This run uses the ASAP7 PDK with modified .lib files. The gates' delay, capacitance and power values were changed, so the results differ from those of the original ASAP7. The other PDK files (.lef, .gds, wire RC) are unchanged.

### src/rtl/rr_arbiter.sv
// Round-robin arbiter: grants one of N requesters, holds the grant until done/abort.
// Optional RR_ARB_LOCK_EN adds a lock input that keeps the grant across done.
//
// state | meaning
// IDLE  | no grant held; arbitrate on every cycle from ptr
// GRANT | gnt/gnt_idx held until done or the granted req drops
module rr_arbiter #(
    parameter int N = 8,
    localparam int IDX_W = $clog2(N)
) (
    input  logic             clk,
    input  logic             rst_n,
    input  logic [N-1:0]     req,
    input  logic             done,
`ifdef RR_ARB_LOCK_EN
    input  logic             lock,
`endif
    output logic [N-1:0]     gnt,
    output logic [IDX_W-1:0] gnt_idx,
    output logic             busy
);

    generate
        if (N < 2) begin : g_bad_n
            $error("rr_arbiter: N must be >= 2");
        end
    endgenerate

    typedef enum logic {IDLE, GRANT} state_t;

    localparam logic [IDX_W:0]   N_W  = (IDX_W+1)'(N);
    localparam logic [IDX_W-1:0] LAST = IDX_W'(N - 1);

    state_t           state;
    logic [IDX_W-1:0] ptr;

    logic             done_rel;
    logic             release_ev;
    logic             arb;
    logic [IDX_W-1:0] search_ptr;
    logic [IDX_W:0]   cand;
    logic             found;
    logic [IDX_W-1:0] win;
    logic [N-1:0]     win_oh;

`ifdef RR_ARB_LOCK_EN
    assign done_rel = done & ~lock;
`else
    assign done_rel = done;
`endif

    // abort (granted req dropped) releases even when locked
    assign release_ev = (state == GRANT) && (done_rel || !req[gnt_idx]);
    assign arb        = (state == IDLE) || release_ev;

    always_comb begin
        search_ptr = ptr;
        if (release_ev) begin
            search_ptr = (gnt_idx == LAST) ? '0 : gnt_idx + 1'b1;
        end
    end

    always_comb begin
        found  = 1'b0;
        win    = '0;
        cand   = '0;
        win_oh = '0;
        for (int i = 0; i < N; i++) begin
            cand = {1'b0, search_ptr} + (IDX_W+1)'(i);
            if (cand >= N_W) begin
                cand = cand - N_W;
            end
            if (!found && req[cand[IDX_W-1:0]]) begin
                found = 1'b1;
                win   = cand[IDX_W-1:0];
            end
        end
        win_oh[win] = 1'b1;
    end

    always_ff @(posedge clk or negedge rst_n) begin
        if (!rst_n) begin
            state   <= IDLE;
            ptr     <= '0;
            gnt     <= '0;
            gnt_idx <= '0;
            busy    <= 1'b0;
        end else if (arb) begin
            ptr <= search_ptr;
            if (found) begin
                state   <= GRANT;
                gnt     <= win_oh;
                gnt_idx <= win;
                busy    <= 1'b1;
            end else begin
                state   <= IDLE;
                gnt     <= '0;
                gnt_idx <= '0;
                busy    <= 1'b0;
            end
        end
    end

endmodule

### config.mk
export PLATFORM = asap7
export DESIGN_NAME = rr_arbiter
export DESIGN_NICKNAME = d
export VERILOG_FILES = /design/src/rtl/rr_arbiter.sv
export SDC_FILE = /design/constraint.sdc
export NUM_CORES = 1
export LEC_CHECK = 0
export ABC_AREA = 1
export BUFFER_PORTS_ARGS = -buffer_cell BUFx2_ASAP7_75t_R
export CAP_MARGIN = 20
export CELL_PAD_IN_SITES_DETAIL_PLACEMENT = 1
export CELL_PAD_IN_SITES_GLOBAL_PLACEMENT = 1
export CORE_ASPECT_RATIO = 0.8
export CORE_MARGIN = 0.5
export CORE_UTILIZATION = 42
export CORNER = TC
export CTS_CLUSTER_DIAMETER = 40
export CTS_CLUSTER_SIZE = 10
export DETAILED_ROUTE_END_ITERATION = 16
export MAX_ROUTING_LAYER = M5
export PLACE_DENSITY_LB_ADDON = 0.1
export SETUP_SLACK_MARGIN = 50.0
export SLEW_MARGIN = 20
export SYNTH_ARGS = -nofsm -noshare
export SYNTH_HDL_FRONTEND = slang
export SYNTH_SLANG_ARGS = --single-unit
export TC_NLDM_LIB_FILES = /design/modified/asap7sc7p5t_AO_RVT_TT_nldm_211120.lib /design/modified/asap7sc7p5t_INVBUF_RVT_TT_nldm_220122.lib /design/modified/asap7sc7p5t_OA_RVT_TT_nldm_211120.lib /design/modified/asap7sc7p5t_SIMPLE_RVT_TT_nldm_211120.lib /design/modified/asap7sc7p5t_SEQ_RVT_TT_nldm_220123.lib
### constraint.sdc
# times in ps, capacitances in fF
create_clock -name clk -period 473 [get_ports clk]
set_clock_uncertainty 10 [all_clocks]
set_input_delay 94.6 -clock clk [delete_from_list [all_inputs] [get_ports clk]]
set_output_delay 94.6 -clock clk [all_outputs]
set_load 5 [all_outputs]
### asap7_excerpts/config.mk
# Some lines of asap7/config.mk
# A value set with ?= is a default, which the design's own settings replace.
export DONT_USE_CELLS          = *x1p*_ASAP7* *xp*_ASAP7*
export DONT_USE_CELLS          += SDF* ICG*
export MIN_ROUTING_LAYER       ?= M2
export MIN_CLK_ROUTING_LAYER   ?= M4
export MAX_ROUTING_LAYER       ?= M7
### asap7_excerpts/tech.lef
# Some lines of asap7/lef/asap7_tech_1x_201209.lef
LAYER M1
  TYPE ROUTING ;
  DIRECTION VERTICAL ;
  PITCH 0.036 ;
  WIDTH 0.018 ;
END M1
LAYER M2
  TYPE ROUTING ;
  DIRECTION HORIZONTAL ;
  WIDTH 0.018 ;
  PITCH 0.045 0.036 ;
END M2
LAYER M3
  TYPE ROUTING ;
  DIRECTION VERTICAL ;
  PITCH 0.036 ;
  WIDTH 0.018 ;
END M3
LAYER M4
  TYPE ROUTING ;
  DIRECTION HORIZONTAL ;
  PITCH 0.048 ;
  WIDTH 0.024 ;
END M4
LAYER M5
  TYPE ROUTING ;
  DIRECTION VERTICAL ;
  PITCH 0.048 ;
  WIDTH 0.024 ;
END M5
LAYER M6
  TYPE ROUTING ;
  DIRECTION HORIZONTAL ;
  PITCH 0.064 ;
  WIDTH 0.032 ;
END M6
LAYER M7
  TYPE ROUTING ;
  DIRECTION VERTICAL ;
  PITCH 0.064 ;
  WIDTH 0.032 ;
  TYPE ROUTING ;
  DIRECTION VERTICAL ;
END M7
# Some lines of asap7/lef/asap7sc7p5t_28_R_1x_220121a.lef
SITE asap7sc7p5t
  CLASS CORE ;
  SIZE 0.054 BY 0.270 ;
END asap7sc7p5t
### asap7_excerpts/setRC.tcl
# Some lines of asap7/setRC.tcl
# Resistance in kohm and capacitance in fF, per um of wire. Final timing uses extracted values instead.
set_layer_rc -layer M2 -resistance 4.62311E-02 -capacitance 1.84542E-01
set_layer_rc -layer M3 -resistance 3.63251E-02 -capacitance 1.53955E-01
set_layer_rc -layer M4 -resistance 2.03083E-02 -capacitance 1.89434E-01
set_layer_rc -layer M5 -resistance 1.93005E-02 -capacitance 1.71593E-01
set_layer_rc -layer M6 -resistance 1.18619E-02 -capacitance 1.76146E-01
set_layer_rc -layer M7 -resistance 1.25311E-02 -capacitance 1.47030E-01
set_wire_rc -signal -resistance 3.23151E-02 -capacitance 1.73323E-01
set_wire_rc -clock -resistance 5.13971E-02 -capacitance 1.44549E-01
### asap7_excerpts/modified/cells.lib
/* modified .lib (not the original values) */
/* Excerpt of the modified library that the flow read. It holds, for a selection of cell families,
   the type with the most instances after synthesis of the first run. It also covers part of the
   worst setup path after synthesis of the first run. Delay tables are given for some arcs of that
   path, cut to the rows and columns near its slews and loads. Further tables are examples, with
   their first few index points only. All files have the units and conditions of the first.
   Everything else is left out. */
/* /design/modified/asap7sc7p5t_AO_RVT_TT_nldm_211120.lib (modified) */
library (asap7sc7p5t_AO_RVT_TT_nldm_211120) {
  delay_model : table_lookup;
  capacitive_load_unit (1,ff);
  leakage_power_unit : "1pW";
  time_unit : "1ps";
  voltage_unit : "1V";
  nom_voltage : 0.7;
  lu_table_template (delay_template_7x7_x1) {
    variable_1 : input_net_transition;
    variable_2 : total_output_net_capacitance;
  }
  cell (AOI21x1_ASAP7_75t_R) {
    area : 0.11664;
    leakage_power () {
      value : 109.185;
    }
    pin (Y) {
      direction : output;
      function : "(!A1 * !B) + (!A2 * !B)";
      timing () {
        related_pin : "A2";
        timing_sense : negative_unate;
        timing_type : combinational;
        cell_rise (delay_template_7x7_x1) {
          index_1 ("5, 10, 20, 40, 80");
          index_2 ("0.36, 0.72, 1.44, 2.88, 5.76, 11.52");
          values ( \
            "7.40567, 8.61286, 10.9893, 15.6946, 25.0706, 43.7775", \
            "8.5722, 9.76475, 12.1705, 16.8812, 26.2744, 44.988", \
            "10.474, 11.8577, 14.4225, 19.1664, 28.5555, 47.2665", \
            "13.1664, 14.8482, 17.9391, 23.3846, 33.0295, 51.7538", \
            "16.8374, 19.0866, 22.9457, 29.775, 41.1293, 60.8224" \
          );
        }
      }
    }
    pin (A1) {
      direction : input;
      capacitance : 1.11252;
      rise_capacitance : 1.09883;
      fall_capacitance : 1.11252;
    }
    pin (A2) {
      direction : input;
      capacitance : 0.963289;
      rise_capacitance : 0.963289;
      fall_capacitance : 0.962465;
    }
    pin (B) {
      direction : input;
      capacitance : 1.13437;
      rise_capacitance : 1.13437;
      fall_capacitance : 1.1324;
    }
  }
}
/* /design/modified/asap7sc7p5t_INVBUF_RVT_TT_nldm_220122.lib (modified) */
library (asap7sc7p5t_INVBUF_RVT_TT_nldm_211120) {
  lu_table_template (delay_template_7x7_x1) {
    variable_1 : input_net_transition;
    variable_2 : total_output_net_capacitance;
  }
  cell (BUFx2_ASAP7_75t_R) {
    area : 0.0729;
    pin (Y) {
      direction : output;
      function : "A";
      timing () {
        related_pin : "A";
        timing_sense : positive_unate;
        timing_type : combinational;
        cell_rise (delay_template_7x7_x1) {
          index_1 ("5, 10");
          index_2 ("2.88, 5.76");
          values ( \
            "17.6254, 22.8257", \
            "19.112, 24.4076" \
          );
        }
      }
    }
    pin (A) {
      direction : input;
      capacitance : 0.373995;
      rise_capacitance : 0.373995;
      fall_capacitance : 0.373961;
    }
  }
  cell (BUFx3_ASAP7_75t_R) {
    area : 0.08748;
    leakage_power () {
      value : 169.848;
    }
    pin (Y) {
      direction : output;
      function : "A";
    }
    pin (A) {
      direction : input;
      capacitance : 0.440713;
      rise_capacitance : 0.440713;
      fall_capacitance : 0.440696;
    }
  }
  cell (INVx1_ASAP7_75t_R) {
    area : 0.04374;
    leakage_power () {
      value : 47.5777;
    }
    pin (Y) {
      direction : output;
      function : "!A";
      timing () {
        related_pin : "A";
        timing_sense : negative_unate;
        timing_type : combinational;
        cell_rise (delay_template_7x7_x1) {
          index_1 ("10, 20");
          index_2 ("0.72, 1.44");
          values ( \
            "9.83028, 13.126", \
            "13.1003, 17.2535" \
          );
        }
      }
    }
    pin (A) {
      direction : input;
      capacitance : 0.458747;
      rise_capacitance : 0.458747;
      fall_capacitance : 0.458539;
    }
  }
}
/* /design/modified/asap7sc7p5t_OA_RVT_TT_nldm_211120.lib (modified) */
library (asap7sc7p5t_OA_RVT_TT_nldm_211120) {
  lu_table_template (delay_template_7x7_x1) {
    variable_1 : input_net_transition;
    variable_2 : total_output_net_capacitance;
  }
  power_lut_template (power_template_7x7_x1) {
    variable_1 : input_transition_time;
    variable_2 : total_output_net_capacitance;
  }
  cell (OAI21x1_ASAP7_75t_R) {
    area : 0.11664;
    leakage_power () {
      value : 119.072;
    }
    pin (Y) {
      direction : output;
      function : "(!A1 * !A2) + (!B)";
      timing () {
        related_pin : "A2";
        timing_sense : negative_unate;
        timing_type : combinational;
        cell_fall (delay_template_7x7_x1) {
          index_1 ("10, 20, 40, 80");
          index_2 ("0.72, 1.44, 2.88, 5.76");
          values ( \
            "6.58827, 8.10569, 11.0946, 17.0004", \
            "8.00575, 9.71863, 12.8537, 18.7591", \
            "10.1247, 12.1938, 15.8224, 22.2484", \
            "12.89, 15.6591, 20.2203, 27.8476" \
          );
        }
      }
      internal_power () {
        related_pin : "B";
        when : "(!A1 * A2)";
        rise_power (power_template_7x7_x1) {
          index_1 ("5, 10");
          index_2 ("0.72, 1.44");
          values ( \
            "0.289014, 0.292118", \
            "0.280595, 0.286217" \
          );
        }
      }
    }
    pin (A1) {
      direction : input;
      capacitance : 1.1124;
      rise_capacitance : 1.1124;
      fall_capacitance : 1.09705;
    }
    pin (A2) {
      direction : input;
      capacitance : 0.952497;
      rise_capacitance : 0.952497;
      fall_capacitance : 0.952422;
    }
    pin (B) {
      direction : input;
      capacitance : 1.25069;
      rise_capacitance : 1.24855;
      fall_capacitance : 1.25069;
    }
  }
}
/* /design/modified/asap7sc7p5t_SIMPLE_RVT_TT_nldm_211120.lib (modified) */
library (asap7sc7p5t_SIMPLE_RVT_TT_nldm_211120) {
  lu_table_template (delay_template_7x7_x1) {
    variable_1 : input_net_transition;
    variable_2 : total_output_net_capacitance;
  }
  power_lut_template (power_template_7x7_x1) {
    variable_1 : input_transition_time;
    variable_2 : total_output_net_capacitance;
  }
  cell (AND2x2_ASAP7_75t_R) {
    area : 0.08748;
    leakage_power () {
      value : 223.181;
    }
    pin (Y) {
      direction : output;
      function : "(A * B)";
      timing () {
        related_pin : "A";
        timing_sense : positive_unate;
        timing_type : combinational;
        cell_rise (delay_template_7x7_x1) {
          index_1 ("5, 10");
          index_2 ("1.44, 2.88, 5.76");
          values ( \
            "24.9194, 29.5145, 37.4981", \
            "26.4728, 31.054, 39.0684" \
          );
        }
      }
    }
    pin (A) {
      direction : input;
      capacitance : 0.343161;
      rise_capacitance : 0.343161;
      fall_capacitance : 0.333773;
    }
    pin (B) {
      direction : input;
      capacitance : 0.373689;
      rise_capacitance : 0.373478;
      fall_capacitance : 0.373689;
    }
  }
  cell (NAND2x1_ASAP7_75t_R) {
    area : 0.08748;
    leakage_power () {
      value : 114.044;
    }
    pin (Y) {
      direction : output;
      function : "(!A) + (!B)";
      timing () {
        related_pin : "B";
        timing_sense : negative_unate;
        timing_type : combinational;
        cell_rise (delay_template_7x7_x1) {
          index_1 ("10, 20, 40");
          index_2 ("1.44, 2.88, 5.76, 11.52");
          values ( \
            "13.3003, 19.2327, 30.8981, 53.9256", \
            "16.9477, 22.878, 34.4919, 57.6577", \
            "22.7374, 30.1851, 42.2344, 65.2478" \
          );
        }
      }
    }
    pin (A) {
      direction : input;
      capacitance : 1.0694;
      rise_capacitance : 1.0694;
      fall_capacitance : 1.03029;
    }
    pin (B) {
      direction : input;
      capacitance : 1.06956;
      rise_capacitance : 1.06795;
      fall_capacitance : 1.06956;
    }
  }
  cell (NOR2x1_ASAP7_75t_R) {
    area : 0.08748;
    leakage_power () {
      value : 91.0897;
    }
    pin (Y) {
      direction : output;
      function : "(!A * !B)";
      timing () {
        related_pin : "B";
        timing_sense : negative_unate;
        timing_type : combinational;
        cell_fall (delay_template_7x7_x1) {
          index_1 ("40, 80");
          index_2 ("1.44, 2.88");
          values ( \
            "15.8553, 21.2255", \
            "21.028, 28.4346" \
          );
        }
      }
      internal_power () {
        related_pin : "B";
        rise_power (power_template_7x7_x1) {
          index_1 ("5, 10");
          index_2 ("0.72, 1.44");
          values ( \
            "0.25317, 0.258132", \
            "0.245144, 0.252778" \
          );
        }
      }
    }
    pin (A) {
      direction : input;
      capacitance : 0.941278;
      rise_capacitance : 0.905918;
      fall_capacitance : 0.941278;
    }
    pin (B) {
      direction : input;
      capacitance : 0.956149;
      rise_capacitance : 0.956149;
      fall_capacitance : 0.953827;
    }
  }
  cell (TIEHIx1_ASAP7_75t_R) {
    area : 0.04374;
    leakage_power () {
      value : 0.762845;
    }
    pin (H) {
      direction : output;
      function : "1";
    }
  }
  cell (XOR2x2_ASAP7_75t_R) {
    area : 0.16038;
    leakage_power () {
      value : 181.864;
    }
    pin (Y) {
      direction : output;
      function : "(A * !B) + (!A * B)";
      timing () {
        related_pin : "A";
        timing_sense : positive_unate;
        timing_type : combinational;
        when : "!B";
        cell_rise (delay_template_7x7_x1) {
          index_1 ("5, 10, 20");
          index_2 ("1.44, 2.88, 5.76");
          values ( \
            "26.205, 30.6492, 38.2659", \
            "27.5773, 32.0185, 39.635", \
            "30.1218, 34.5423, 42.1323" \
          );
        }
      }
    }
    pin (A) {
      direction : input;
      capacitance : 0.939254;
      rise_capacitance : 0.85593;
      fall_capacitance : 0.939254;
    }
    pin (B) {
      direction : input;
      capacitance : 0.991472;
      rise_capacitance : 0.991472;
      fall_capacitance : 0.983624;
    }
  }
}
/* /design/modified/asap7sc7p5t_SEQ_RVT_TT_nldm_220123.lib (modified) */
library (asap7sc7p5t_SEQ_RVT_TT_nldm_220123) {
  lu_table_template (delay_template_7x7) {
    variable_1 : input_net_transition;
    variable_2 : total_output_net_capacitance;
  }
  power_lut_template (passive_power_template_7x1) {
    variable_1 : input_transition_time;
  }
  cell (DFFASRHQNx1_ASAP7_75t_R) {
    area : 0.37908;
    leakage_power () {
      value : 429.947;
    }
    pin (QN) {
      direction : output;
      function : "IQN";
      timing () {
        related_pin : "CLK";
        timing_sense : non_unate;
        timing_type : rising_edge;
        cell_rise (delay_template_7x7) {
          index_1 ("5, 10");
          index_2 ("0.72, 1.44");
          values ( \
            "43.0802, 47.437", \
            "44.529, 48.8843" \
          );
        }
      }
    }
    pin (CLK) {
      direction : input;
      capacitance : 0.499931;
      rise_capacitance : 0.499931;
      fall_capacitance : 0.497984;
      internal_power () {
        when : "(!D * !RESETN * !SETN * !QN)";
        rise_power (passive_power_template_7x1) {
          index_1 ("5, 10");
          values ( \
            "0.307066, 0.303724" \
          );
        }
      }
    }
    pin (D) {
      direction : input;
      capacitance : 0.606613;
      rise_capacitance : 0.606613;
      fall_capacitance : 0.603455;
    }
    pin (RESETN) {
      direction : input;
      capacitance : 0.798973;
      rise_capacitance : 0.798973;
      fall_capacitance : 0.79631;
    }
    pin (SETN) {
      direction : input;
      capacitance : 1.16581;
      rise_capacitance : 1.16342;
      fall_capacitance : 1.16581;
    }
    ff (IQN,IQNN) {
      clear : "!SETN";
      clocked_on : "CLK";
      next_state : "!D";
      preset : "!RESETN";
    }
  }
}
Results with the modified .lib:
# ---- Word-level counts from Yosys, hierarchy flattened
# Cells that the tools add are included.
dict set report classes {
  reduce_logical 19
  muxes 49
  bitwise 1
  add_sub_neg 16
  eq_ne 1
  n_lt_le_gt_ge 19
}
# op n
set op_table {}
lappend op_table {{2-to-1 mux 3 bit} 19}
lappend op_table {{less-than comparator 3 x 4 -> 1 bit (second input constant)} 10}
lappend op_table {{greater-or-equal comparator 4 bit (second input constant)} 7}
lappend op_table {{binary-select mux 1 bit (select 3 bit)} 9}
lappend op_table {{subtractor 3 x 1 -> 3 bit (second input constant)} 8}
lappend op_table {{2-to-1 mux 1 bit} 19}
lappend op_table {{adder 3 x 3 -> 4 bit (second input constant)} 4}
lappend op_table {{logical AND 1 bit} 9}
lappend op_table {{adder 3 x 2 -> 4 bit (second input constant)} 2}
lappend op_table {{zero test 1 bit} 8}
lappend op_table {{2-to-1 mux 8 bit} 1}
lappend op_table {{adder 3 x 1 -> 4 bit (second input constant)} 1}
lappend op_table {{greater-or-equal comparator 3 x 4 -> 1 bit (second input constant)} 1}
lappend op_table {{adder 3 x 1 -> 3 bit (second input constant)} 1}
lappend op_table {{demux 1 bit (select 3 bit)} 1}
lappend op_table {{== test 3 bit (second input constant)} 1}
lappend op_table {{greater-or-equal comparator 3 x 1 -> 1 bit (second input constant)} 1}
lappend op_table {{logical OR 1 bit} 2}
lappend op_table {{inverter 1 bit} 1}
dict set report totals {
  ff_bits 15
  output_inout_bits 12
}

# ---- Depth between registers and ports, before layout
# Gate-level depths: netlist of the first run.
dict set report logic_depth {
  ltp_word 37
  ltp_mapped 24
  mapped_depth_nobuf 22
}

# ---- Worst setup path before layout of the first run
# OpenSTA, ideal clock, no wires.
dict set report synth_timing {
  kind {in2reg}
  from {in req[6]}
  to {reg gnt[0]}
  setup_slack_ps -32.0
  path_stages 21
  arrival_ps 477.9
  cell_sequence {BUFx2 NAND2x1 INVx1 OAI21x1 AOI21x1 OAI21x1 AOI21x1 NOR2x2 NOR2x2 NOR2x2 NAND2x2 AOI21x1 OAI21x1 NOR3x2 OAI21x1 NOR2x1 NAND2x1 OAI21x1 NOR2x2 NAND2x1 OAI21x1}
}
dict set report synth_via {
  elab_chain_cells 37
  elab_cells_between_ends 90
  cone_classes {15 x add/sub; 10 x order compare; 46 x mux; 19 x reduce/logical}
}
# element line_no
set synth_lines {}
lappend synth_lines {{start, declared} 13} ;# input logic [N-1:0] req,
lappend synth_lines {{parallel branches: the longest is 37 deep, another holds adder 3 x 1 -> 4 bit} -}
lappend synth_lines {{end signal, assigned} 92} ;# gnt <= win_oh;
lappend synth_lines {{end, declared} 18} ;# output logic [N-1:0] gnt,
# Parallel ways; which one is timed is not known. The select of a mux whose other input is x is not followed.
# A chain may end at the register's enable or synchronous reset.

# ---- Final worst setup path of the first run
dict set report layout_timing {
  from {reg gnt_idx[0]}
  to {reg gnt[1]}
}
dict set report layout_via {
  elab_chain_cells 37
  elab_cells_between_ends 93
  cone_classes {16 x add/sub; 10 x order compare; 1 x eq/ne; 47 x mux; 19 x reduce/logical}
}
# element line_no
set layout_lines {}
lappend layout_lines {{start, declared} 19} ;# output logic [IDX_W-1:0] gnt_idx,
lappend layout_lines {{start signal, assigned} 93} ;# gnt_idx <= win;
lappend layout_lines {{parallel branches: the longest is 37 deep, another holds adder 3 x 1 -> 4 bit} -}
# Parallel ways; which one is timed is not known. The select of a mux whose other input is x is not followed.

# ---- The excerpt's cells in the synthesized netlist of the first run
# cell n area_um2
set synth_cells_by_type {}
lappend synth_cells_by_type {OAI21x1 61 7.115}
lappend synth_cells_by_type {NOR2x1 56 4.899}
lappend synth_cells_by_type {INVx1 48 2.100}
lappend synth_cells_by_type {AOI21x1 19 2.216}
lappend synth_cells_by_type {NAND2x1 17 1.487}
lappend synth_cells_by_type {DFFASRHQNx1 15 5.686}
lappend synth_cells_by_type {AND2x2 3 0.262}
lappend synth_cells_by_type {BUFx3 3 0.262}
lappend synth_cells_by_type {BUFx2 3 0.219}
lappend synth_cells_by_type {XOR2x2 2 0.321}
lappend synth_cells_by_type {TIEHIx1 1 0.044}
lappend synth_cells_by_type {{other types (15)} 47 6.561}
lappend synth_cells_by_type {total 275 31.172}

# ---- Worst setup path after synthesis of the first run, arc by arc
# OpenSTA, ideal clock, no wires.
dict set report synth_launch {
  kind {in2reg}
  port_arrival_ps 94.6
}
# cell arc edges in_slew_ps fanout load_cap_fF arc_delay_ps out_arrival_ps
set synth_path_arcs {}
lappend synth_path_arcs {BUFx2 {A -> Y} {rise -> rise} 0.0 4 3.68 17.6 112.2}
lappend synth_path_arcs {NAND2x1 {B -> Y} {rise -> fall} 17.3 2 1.57 12.9 125.0}
lappend synth_path_arcs {INVx1 {A -> Y} {fall -> rise} 15.4 1 0.95 12.8 137.8}
lappend synth_path_arcs {OAI21x1 {A2 -> Y} {rise -> fall} 14.7 1 0.96 7.8 145.6}
lappend synth_path_arcs {AOI21x1 {A2 -> Y} {fall -> rise} 13.8 1 0.95 11.4 157.0}
lappend synth_path_arcs {OAI21x1 {A2 -> Y} {rise -> fall} 14.5 5 4.80 15.8 172.8}
lappend synth_path_arcs {AOI21x1 {A2 -> Y} {fall -> rise} 26.6 8 9.54 42.3 215.2}
lappend synth_path_arcs {NOR2x2 {A -> Y} {rise -> fall} 74.2 7 7.73 32.9 248.1}
lappend synth_path_arcs {NOR2x2 {A -> Y} {fall -> rise} 36.3 7 7.59 24.3 272.4}
lappend synth_path_arcs {NOR2x2 {B -> Y} {rise -> fall} 32.3 7 7.97 22.5 294.8}
lappend synth_path_arcs {NAND2x2 {B -> Y} {fall -> rise} 30.5 3 2.59 19.3 314.1}
lappend synth_path_arcs {AOI21x1 {A2 -> Y} {rise -> fall} 21.0 1 0.95 10.0 324.1}
lappend synth_path_arcs {OAI21x1 {A2 -> Y} {fall -> rise} 14.4 4 5.48 22.6 346.8}
lappend synth_path_arcs {NOR3x2 {A -> Y} {rise -> fall} 39.0 4 3.70 18.6 365.4}
lappend synth_path_arcs {OAI21x1 {B -> Y} {fall -> rise} 20.5 5 6.36 16.6 382.0}
lappend synth_path_arcs {NOR2x1 {B -> Y} {rise -> fall} 44.6 2 1.89 18.2 400.2}
lappend synth_path_arcs {NAND2x1 {B -> Y} {fall -> rise} 19.2 3 2.97 22.9 423.1}
lappend synth_path_arcs {OAI21x1 {A2 -> Y} {rise -> fall} 34.3 3 3.72 16.8 439.9}
lappend synth_path_arcs {NOR2x2 {A -> Y} {fall -> rise} 22.3 3 3.10 14.1 454.1}
lappend synth_path_arcs {NAND2x1 {B -> Y} {rise -> fall} 18.8 2 1.90 14.4 468.5}
lappend synth_path_arcs {OAI21x1 {A2 -> Y} {fall -> rise} 17.6 1 0.61 9.4 477.9}
dict set report synth_capture {
  arrival_ps 477.9
  t_required_ps 445.9
  setup_slack_ps -32.0
}

Results with the modified .lib:
==> results of run 1 <==
[cells in the mapped netlist]
cell         count
NAND2x1         17
OAI21x1         61
NOR3x2           2
AND2x2           3
BUFx3            3
DFFASRHQNx1     15
TIEHIx1          1
AO21x1           6
AND2x4           1
NAND2x2          3
BUFx12f          2
INVx1           48
INVx2            4
AOI211x1         3
BUFx2            3
OA21x2           6
AO21x2           1
XOR2x2           2
XNOR2x2          1
INVx11           1
NOR3x1           7
INVx3            1
AOI21x1         19
NOR2x1          56
NAND3x1          1
NOR2x2           8
[kinds of logic (layout without fill, tap and decap cells)]
group / Yosys count / count (layout) / share of synthesized area (%)
AO/OA/AOI/OAI: 96 / 96 / 35.6
XOR/XNOR: 3 / 3 / 1.54
buffers and inverters: 62 / 177 / 11.6
flip-flops: 15 / 15 / 18.2
other: 1 / 15 / 0.140
AND/OR/NAND/NOR: 98 / 98 / 32.9
[critical path: cells and delay by family, from the launching register on]
family	cells	cell delay [ps]
compound gates	10	147
simple gates	8	106
buf+inv	6	108
flops	1	50
[state kept, by name (all words and copies together), names as in the netlist]
register and count:
state 1, gnt 8, ptr 3, gnt_idx 3
[per-layer routing]
metal	up-vias	routed length, um	track usage [%]
M7	-	0	-
M6	0	0	-
M5	0	8	1.55
M4	15	70	1.96
M3	141	530	28.2
M2	1652	357	28.1
M1	1110	-	-
[timing repair]
action | CTS | global route
gates resized for setup | 19 | 10
pin swaps | 30 | 27
gates cloned | 0 | 0
setup buffers | 21 | 9
endpoints found under the setup margin | 11 | 11
[area by class of cell]
type / instances / area, um2 / share of cell area, %
multi-input combinational: 197 / 23.0 / 46.1
timing repair buffer: 119 / 15.8 / 31.6
sequential: 15 / 5.69 / 11.4
inverter: 54 / 2.89 / 5.79
tap: 56 / 1.63 / 3.27
tie: 15 / 0.656 / 1.32
clock buffer: 3 / 0.219 / 0.439
clock inverter: 1 / 0.0437 / 0.0877
[per-stage QoR]
stage	cell area [um2]	util, %	worst slack (ps)	TNS, ps	std cells
final	49.9	69.0	31.2	0	460
after global routing	49.9	69.0	16.6	0	460
after CTS	48.1	66.5	41.5	0	451
after detailed placement	44.3	61.2	-24.4	-218	426
after global placement	44.3	61.2	-19.9	-171	426
after floorplan	32.5	-	-28.1	-237	289
[cells in the final DEF, fill, tap and decap left out, types with 11 or more instances in the layout]
cell and n:
AOI21x1 19, BUFx2 23, BUFx6f 97, DFFASRHQNx1 15
INVx1 33, INVx2 17, NAND2x1 11, NOR2x1 46
NOR2x2 18, OAI21x1 61, TIEHIx1 15
[final timing paths]
check	startpoint	end	cells past startpoint
worst max-delay path	gnt_idx[0]	gnt[1]	24
worst min-delay path	gnt[4]	gnt[4]	3
worst max register to register	gnt_idx[0]	gnt[1]	24
worst min register to register	gnt[4]	gnt[4]	3
max in group asynchronous	rst_n	gnt_idx[2]	1
min in group asynchronous	rst_n	gnt[6]	1
==> results by group, run 1 <==
Status
  • Status: completed

Yosys
  • Cell area after synthesis: 31.2 um2
  • Synth warn: 1
  • Post-Synthesis Cells: 275
  • Synth top area share: 22.8%
  • Largest cells by area after synthesis: OAI21x1 (23%), DFFASRHQNx1 (18%), NOR2x1 (16%)
  • Synth unique cells: 26
  • Sequential area share after synthesis: 18.2%
  • Register bit count reported by yosys: 15
  • Cell taking the most area after synthesis: OAI21x1
  • Syn Area/Cell: 0.113 um2

Worst setup path
  • Critical path's largest stage delay: 50 ps
  • Crit-path slowest cell: DFFASRHQNx1
  • CP required: 486 ps
  • FF-to-FF setup slack: 31 ps
  • Most common cell on crit path: OAI21x1
  • Crit end category: register
  • Critical path type: reg2reg
  • CP Max Fanout: 6
  • CP cell instances: BUFx6f -> BUFx6f -> OAI21x1 -> AOI21x1 -> NOR3x1 -> OAI21x1 -> BUFx6f -> NOR2x2 -> NOR2x2 -> BUFx6f -> NOR2x1 -> NOR2x1 -> OAI21x1 -> AOI21x1 -> OAI21x1 -> NOR3x2 -> OAI21x1 -> BUFx6f -> OA21x2 -> NAND2x1 -> OAI21x1 -> NOR2x2 -> INVx4 -> OAI21x1
  • CP arrival: 454 ps
  • Worst setup SP type: register

Timing
  • Final hold violations: 0
  • Slew @ Worst Pin: 67.6 ps
  • Max-slew headroom at the worst pin: 78.9%
  • # setup viols final: 0
  • Worst Hold Slack: 50.1 ps
  • Period utilization: 93.4%
  • Fmax achieved: 2.26 GHz
  • RSZ-0062 raised after global routing: yes
  • Clock period minus worst slack: 442 ps
  • Slew Limit Fails: 0

Global routing
  • Vias in the first global route: 2,794
  • Total Routing Usage GR: 16.2%
  • Largest net degree at the start of global routing: 16
  • Remaining Overflow, GRT: 0
  • First-pass GRT wire length: 1450 um

Clock tree
  • Root Buffer: BUFx2
  • TritonCTS Sinks: 15
  • Worst skew pair latency: 37 ps
  • Hold_buf cts: 0
  • Clk buf depth: 2
  • CTS Buf Count: 3
  • # H-tree levels: 1
  • CTS tree: done
  • CTS clock-pin slew for the worst setup and hold paths: 25 ps

Place
  • PortBufs: 22
  • Detailed Place HPWL: 635 um
  • Placer congestion estimate: 0.582

Route
  • Via count: 2,918
  • 1st-iter DRT viols: 13
  • Final WL: 967 um
  • Post-DRT Antenna Nets: 0
  • DRC: 0
  • Avg WL per Cell: 2.10 um
  • DR vias/cell: 6.34
  • Drt pass-1 iters: 2

Floorplan
  • Cell Rows: 28
  • Initial Utilization: 43.1%
  • I/O pins: 23
  • Die area: 92.5 um2
  • Die height: 8.71 um
  • Floorplan core area: 72.3 um2
  • Die Wd: 10.6 um

Final layout
  • # diodes: 0
  • Ratio of cells with drive above 1 in the final layout: 46.5%
  • Area grow syn2layout: 60.0%
  • Filler instances: 579
  • Final Net Count: 416

Worst hold path
  • Hold Path Class: reg2reg

Job
  • Max Cap Viol: 0
Power of run 1 is not shown: default switching activity piles up to over one toggle a cycle in this logic, so the estimate is an artifact.
==> run 2: changes to the inputs <==
--- a/config.mk
+++ b/config.mk
@@ -10,7 +10,6 @@
 export CAP_MARGIN = 20
 export CELL_PAD_IN_SITES_DETAIL_PLACEMENT = 1
 export CELL_PAD_IN_SITES_GLOBAL_PLACEMENT = 1
-export CORE_ASPECT_RATIO = 0.8
 export CORE_MARGIN = 0.5
 export CORE_UTILIZATION = 42
 export CORNER = TC
@@ -18,7 +17,7 @@
 export CTS_CLUSTER_SIZE = 10
 export DETAILED_ROUTE_END_ITERATION = 16
 export MAX_ROUTING_LAYER = M5
-export PLACE_DENSITY_LB_ADDON = 0.1
+export PLACE_DENSITY = 0.85
 export SETUP_SLACK_MARGIN = 50.0
 export SLEW_MARGIN = 20
 export SYNTH_ARGS = -nofsm -noshare
Results with the modified .lib:
==> run 2 against run 1 <==
Compared with the run above:
- clock-buffer cell count is 1 higher
- first-iteration DRC count is 92% higher
- core utilization is 0.73 points lower
- die area is 0.10% lower
- hold slack worse by 2.8 ps
- sequential share of layout area is 0.26 points higher
==> results by group, run 2 (synthesis results as in run 1) <==
Route
  • Via count: 3,105 (+6.4%)
  • WL M4: 97 um (+39%)
  • Final WL: 1180 um (+22%)
  • 1st-iter DRT viols: 25 (+12)
  • Drt pass-1 iters: 2 (unchanged)
  • Avg WL per Cell: 2.60 um (+23%)
  • DRC: 0 (unchanged)
  • DR vias/cell: 6.82 (+7.6%)
  • Routed length on M2: 400 um (+12%)
  • DR WL M3: 650 um (+23%)
  • Post-DRT Antenna Nets: 0 (unchanged)

Final layout
  • Number of flip-flops under the largest register name: 8 (unchanged)
  • Top reg by flops: gnt
  • Area grow syn2layout: 56.4%
  • # diodes: 0 (unchanged)
  • Most frequent cells in the layout: BUFx6f (86), OAI21x1 (61), NOR2x1 (44), INVx1 (36), BUFx2 (25)
  • Biggest regs: gnt x8, gnt_idx x3, ptr x3
  • Commonest non-fill, non-tap cell in the layout: BUFx6f
  • Cell Count, Final, Fillers Out: 455 (-1.1%)
  • Final Net Count: 405 (-2.6%)
  • Ratio of cells with drive above 1 in the final layout: 44.8% (-1.8 points)

Clock tree
  • Hold_buf cts: 0 (unchanged)
  • Root Buffer: BUFx2
  • Worst skew pair latency: 40 ps (+3 ps)
  • # H-tree levels: 1 (unchanged)
  • TritonCTS Sinks: 15 (unchanged)
  • CTS clock-pin slew for the worst setup and hold paths: 32 ps (+7 ps)
  • CTS Buf Count: 3 (unchanged)
  • CTS tree: done
  • Clk buf depth: 2 (unchanged)

Worst setup path
  • Crit-path slowest cell: DFFASRHQNx1
  • Crit end category: register
  • CP required: 489 ps (+3 ps)
  • FF-to-FF setup slack: 10 ps (-21 ps)
  • CP cell instances: BUFx6f -> INVx11 -> NOR2x2 -> OAI21x1 -> OAI21x1 -> OAI21x1 -> OAI21x1 -> BUFx6f -> NOR2x2 -> NOR2x2 -> NOR2x2 -> NOR2x2 -> NAND2x1 -> OAI21x1 -> OAI21x1 -> NOR3x2 -> OAI21x1 -> NOR3x2 -> INVx2 -> NOR2x1 -> OAI21x1 -> NAND2x2 -> OAI21x1
  • CP arrival: 479 ps (+24 ps)
  • Reg2reg start: gnt_idx[0]
  • FF-to-FF End: gnt[0]
  • Reg2Reg Depth: 23 (-4.2%)
  • Most common cell on crit path: OAI21x1
  • Critical path's largest stage delay: 56 ps (+6 ps)
  • Worst setup SP type: register
  • Worst Setup SP: gnt_idx[0]
  • Critical path type: reg2reg
  • CP Max Fanout: 8 (+2)

Timing
  • Max-slew headroom at the worst pin: 79.9% (+1.0 points)
  • Fmax achieved: 2.16 GHz (-4.6%)
  • Slew Limit Fails: 0 (unchanged)
  • Period utilization: 97.9% (+4.5 points)
  • Clock period minus worst slack: 463 ps (+21.2 ps)
  • Setup WS post-layout: 10.0 ps (-21.2 ps)
  • Final hold violations: 0 (unchanged)
  • Slew @ Worst Pin: 64.3 ps (-3.26 ps)
  • Worst Hold Slack: 47.3 ps (-2.77 ps)
  • RSZ-0062 raised after global routing: yes
  • # setup viols final: 0 (unchanged)

Job
  • Max Cap Viol: 0 (unchanged)

Floorplan
  • Die height: 9.62 um (+10%)
  • Floorplan core area: 71.4 um2 (-1.2%)
  • Die area: 92.4 um2 (-0.10%)
  • Initial Utilization: 43.7% (+0.51 points)
  • I/O pins: 23 (unchanged)
  • Die Wd: 9.62 um (-9.6%)
  • Cell Rows: 31 (+11%)

Global routing
  • First-pass GRT wire length: 1660 um (+14%)
  • Largest net degree at the start of global routing: 16 (unchanged)
  • Vias in the first global route: 2,934 (+5.0%)
  • Total Routing Usage GR: 19.8% (+3.6 points)
  • Remaining Overflow, GRT: 0 (unchanged)

Status
  • Status: completed

Place
  • PortBufs: 22 (unchanged)
  • Place WS: -25.4 ps (-1.05 ps)
  • Detailed Place HPWL: 731 um (+15%)
  • DP Cell Count: 425 (-0.23%)
  • Placer congestion estimate: 0.563 (-3.3%)

Worst hold path
  • Hold Path Class: in2async
## run 2: cell count changes in the layout (fill, tap and decap cells not counted), sizes merged
cell  previous run  this run
BUF            122       112
INV             55        54
## run 2: area by class of cell
class                           instances  area, um2
Multi-Input combinational cell        197       23.1
Fill cell                             543       22.7
Timing Repair Buffer                  108       14.1
Sequential cell                        15       5.69
Inverter                               54       2.86
Tap cell                               62       1.81
Tie cell                               15      0.656
Clock buffer                            4      0.539
## run 2: worst max path at each step
stage,end,depth (start not counted),slack [ps]
final,gnt[0],23,10
after global placement,gnt[0],22,-10
after floorplan,gnt[4],21,-28
after detailed placement,gnt[0],22,-25
after global routing,gnt[0],23,0.8
after CTS,gnt[5],23,28
## run 2: timing repair
action                                  CTS  global route
gates resized for setup                  13            15
pin swaps                                21            18
setup buffers                            15            11
endpoints found under the setup margin   11            11
## run 2: per-stage QoR
step / TNS [ps] / util [%] / area (um2)
after floorplan: -237 / - / 32.5
after global placement: -57.8 / 60.8 / 43.4
after detailed placement: -220 / 60.8 / 43.4
after CTS: 0 / 65.1 / 46.5
after global routing: 0 / 68.3 / 48.8
final: 0 / 68.3 / 48.8
## run 2: worst max-delay path, delay by kind of cell (launching register included)
family / cells / cell delay [ps]
and+or+nand+nor: 10 / 166
buffers and inverters: 4 / 73
AOI/OAI and AO/OA: 9 / 132
DFF: 1 / 56
## run 2: routing by layer
| metal | global-route usage [%] | vias up | share of wire, % |
|---|---|---|---|
| M1 | - | 1090 | - |
| M2 | 31.1 | 1771 | 34 |
| M3 | 35.8 | 214 | 55 |
| M4 | 1.83 | 30 | 8.2 |
| M5 | 3.99 | 0 | 2.7 |
| M6 | - | 0 | 0 |
| M7 | - | - | 0 |
Power of run 2 is left out for the same reason.
==> run 3: changes to the inputs <==
--- a/config.mk
+++ b/config.mk
@@ -11,13 +11,13 @@
 export CELL_PAD_IN_SITES_DETAIL_PLACEMENT = 1
 export CELL_PAD_IN_SITES_GLOBAL_PLACEMENT = 1
 export CORE_MARGIN = 0.5
-export CORE_UTILIZATION = 42
+export CORE_UTILIZATION = 43
 export CORNER = TC
 export CTS_CLUSTER_DIAMETER = 40
 export CTS_CLUSTER_SIZE = 10
 export DETAILED_ROUTE_END_ITERATION = 16
 export MAX_ROUTING_LAYER = M5
-export PLACE_DENSITY = 0.85
+export PLACE_DENSITY = 0.84
 export SETUP_SLACK_MARGIN = 50.0
 export SLEW_MARGIN = 20
 export SYNTH_ARGS = -nofsm -noshare
==> constraint.sdc (replaced) <==
# times in ps, capacitances in fF
create_clock -name clk -period 480 [get_ports clk]
set_clock_uncertainty 10 [all_clocks]
set_input_delay 96 -clock clk [delete_from_list [all_inputs] [get_ports clk]]
set_output_delay 96 -clock clk [all_outputs]
set_load 5 [all_outputs]
Results with the modified .lib:
==> run 3 against run 2 <==
Compared with the run above:
- hold slack hardly changed
- critical endpoint is now gnt[2]
- maximum frequency shrank 0.13%
- final cell count decreased by 1.8%
- clock-buffer cell count is the same
- critical path depth unchanged
- largest cell class unchanged
- non-clock buffer count shrank 8
- register-to-register slack gained 6 ps
- wire length down 0.42%
- core utilization is 1.1 points lower
==> results by group, run 3 (synthesis results as in run 1) <==
Status
  • Status: completed

Worst setup path
  • CP required: 496 ps (+7 ps)
  • Crit-path slowest cell: DFFASRHQNx1
  • CP arrival: 479 ps (about the same)
  • Critical path's largest stage delay: 55 ps (about the same)
  • Reg2reg start: gnt_idx[0]
  • CP cell instances: BUFx6f -> INVx11 -> NAND2x1 -> AOI21x1 -> NOR3x1 -> OAI21x1 -> BUFx6f -> NOR2x2 -> NOR2x2 -> BUFx6f -> BUFx6f -> NOR3x1 -> NOR2x1 -> AOI21x1 -> OAI21x1 -> NOR3x2 -> OAI21x1 -> NOR3x2 -> INVx2 -> NOR2x1 -> OAI21x1 -> NAND2x2 -> OAI21x1
  • Critical path type: reg2reg
  • CP Max Fanout: 8 (unchanged)
  • Worst setup SP type: register
  • Worst Setup SP: gnt_idx[0]
  • Most common cell on crit path: OAI21x1
  • Crit end category: register

Place
  • Placer congestion estimate: 0.570 (+1.2%)
  • Detailed Place HPWL: 674 um (-7.8%)
  • Place WS: -19.5 ps (+5.97 ps)
  • PortBufs: 22 (unchanged)
  • DP Cell Count: 419 (-1.4%)

Route
  • Final WL: 1180 um (-0.42%)
  • DR vias/cell: 6.80 (-0.41%)
  • WL M4: 91 um (-6.2%)
  • Via count: 3,038 (-2.2%)
  • Drt pass-1 iters: 2 (unchanged)
  • Routed length on M2: 406 um (+1.5%)
  • Post-DRT Antenna Nets: 0 (unchanged)
  • DR WL M3: 650 um (unchanged)
  • DRC: 0 (unchanged)
  • 1st-iter DRT viols: 16 (-36%)
  • Avg WL per Cell: 2.63 um (+1.4%)

Clock tree
  • Root Buffer: BUFx2
  • CTS Buf Count: 3 (unchanged)
  • TritonCTS Sinks: 15 (unchanged)
  • Worst skew pair latency: 39 ps (about the same)
  • Clk buf depth: 2 (unchanged)
  • CTS tree: done
  • Hold_buf cts: 0 (unchanged)
  • # H-tree levels: 1 (unchanged)
  • CTS clock-pin slew for the worst setup and hold paths: 30 ps (-2 ps)

Final layout
  • Area grow syn2layout: 51.9%
  • Commonest non-fill, non-tap cell in the layout: BUFx6f
  • Most frequent cells in the layout: BUFx6f (78), OAI21x1 (61), NOR2x1 (45), INVx1 (39), BUFx2 (25)
  • Top reg by flops: gnt
  • Ratio of cells with drive above 1 in the final layout: 42.1% (-2.7 points)
  • Cell Count, Final, Fillers Out: 447 (-1.8%)
  • # diodes: 0 (unchanged)
  • Biggest regs: gnt x8, gnt_idx x3, ptr x3
  • Final Net Count: 397 (-2.0%)
  • Number of flip-flops under the largest register name: 8 (unchanged)

Global routing
  • Vias in the first global route: 2,817 (-4.0%)
  • Total Routing Usage GR: 17.9% (-1.9 points)
  • Remaining Overflow, GRT: 0 (unchanged)
  • First-pass GRT wire length: 1510 um (-9.3%)
  • Largest net degree at the start of global routing: 16 (unchanged)

Worst hold path
  • Hold Path Class: in2async

Floorplan
  • Cell Rows: 31 (unchanged)
  • Die height: 9.51 um (-1.1%)
  • Die area: 90.5 um2 (-2.1%)
  • I/O pins: 23 (unchanged)
  • Die Wd: 9.51 um (-1.1%)
  • Initial Utilization: 44.2% (+0.56 points)
  • Floorplan core area: 70.5 um2 (-1.3%)

Timing
  • RSZ-0062 raised after global routing: yes
  • Slew @ Worst Pin: 68.3 ps (+3.93 ps)
  • Final hold violations: 0 (unchanged)
  • Max-slew headroom at the worst pin: 78.7% (-1.2 points)
  • # setup viols final: 0 (unchanged)
  • Clock period minus worst slack: 464 ps (+0.591 ps)
  • Setup WS post-layout: 16.4 ps (+6.41 ps)
  • Period utilization: 96.6% (-1.3 points)
  • Fmax achieved: 2.16 GHz (-0.13%)
  • Slew Limit Fails: 0 (unchanged)

Job
  • Max Cap Viol: 0 (unchanged)
run 3: cell types whose count changed in the layout (fill, tap and decap cells not counted), sizes merged:
cell	change
BUF	-8
run 3: metal layers:
metal	GRT usage (%)	up-vias	part of all wire, %
M4	1.66	38	7.7
M1	-	1073	-
M2	27.6	1720	35
M6	-	0	0
M7	-	-	0
M3	34.2	207	55
M5	1.96	0	2.4
run 3: layout make-up:
type	instances	area, um2
Sequential cell	15	5.69
Clock buffer	4	0.539
Inverter	54	2.80
Timing Repair Buffer	100	13.0
Fill cell	536	23.2
Tap cell	62	1.81
Multi-Input combinational cell	197	22.9
Tie cell	15	0.656
run 3: final timing paths:
check	to	slack, ps	cells after the start
max in group asynchronous	gnt_idx[1]	390	1
hold reg to reg	gnt[5]	55	3
hold / removal	gnt[0]	47	1
setup / recovery	gnt[2]	16	23
setup reg to reg	gnt[2]	16	23
min in group clk	gnt[5]	55	3
run 3: timing repair:
item | in CTS | in global routing
setup endpoints to repair | 11 | 11
pin swaps | 21 | 23
setup buffers | 12 | 12
gates resized for setup | 15 | 6
run 3: worst max-delay path, delay by kind of cell, from the launching register on:
kind	cells	cell delay [ps]
compound gates	7	114
buf+inv	6	106
flops	1	55
simple gates	10	155
run 3: metrics by stage:
step	utilization, %	cell area (um2)	hold slack, ps	setup TNS [ps]
after detailed placement	60.3	42.5	51.7	-169
final	67.2	47.4	47.3	0
after global routing	67.2	47.4	48.1	-1.52
after CTS	64.2	45.3	50.5	0
after floorplan	-	32.5	49.2	-181
after global placement	60.3	42.5	50.1	-24.7
Power of run 3 is left out for the same reason.
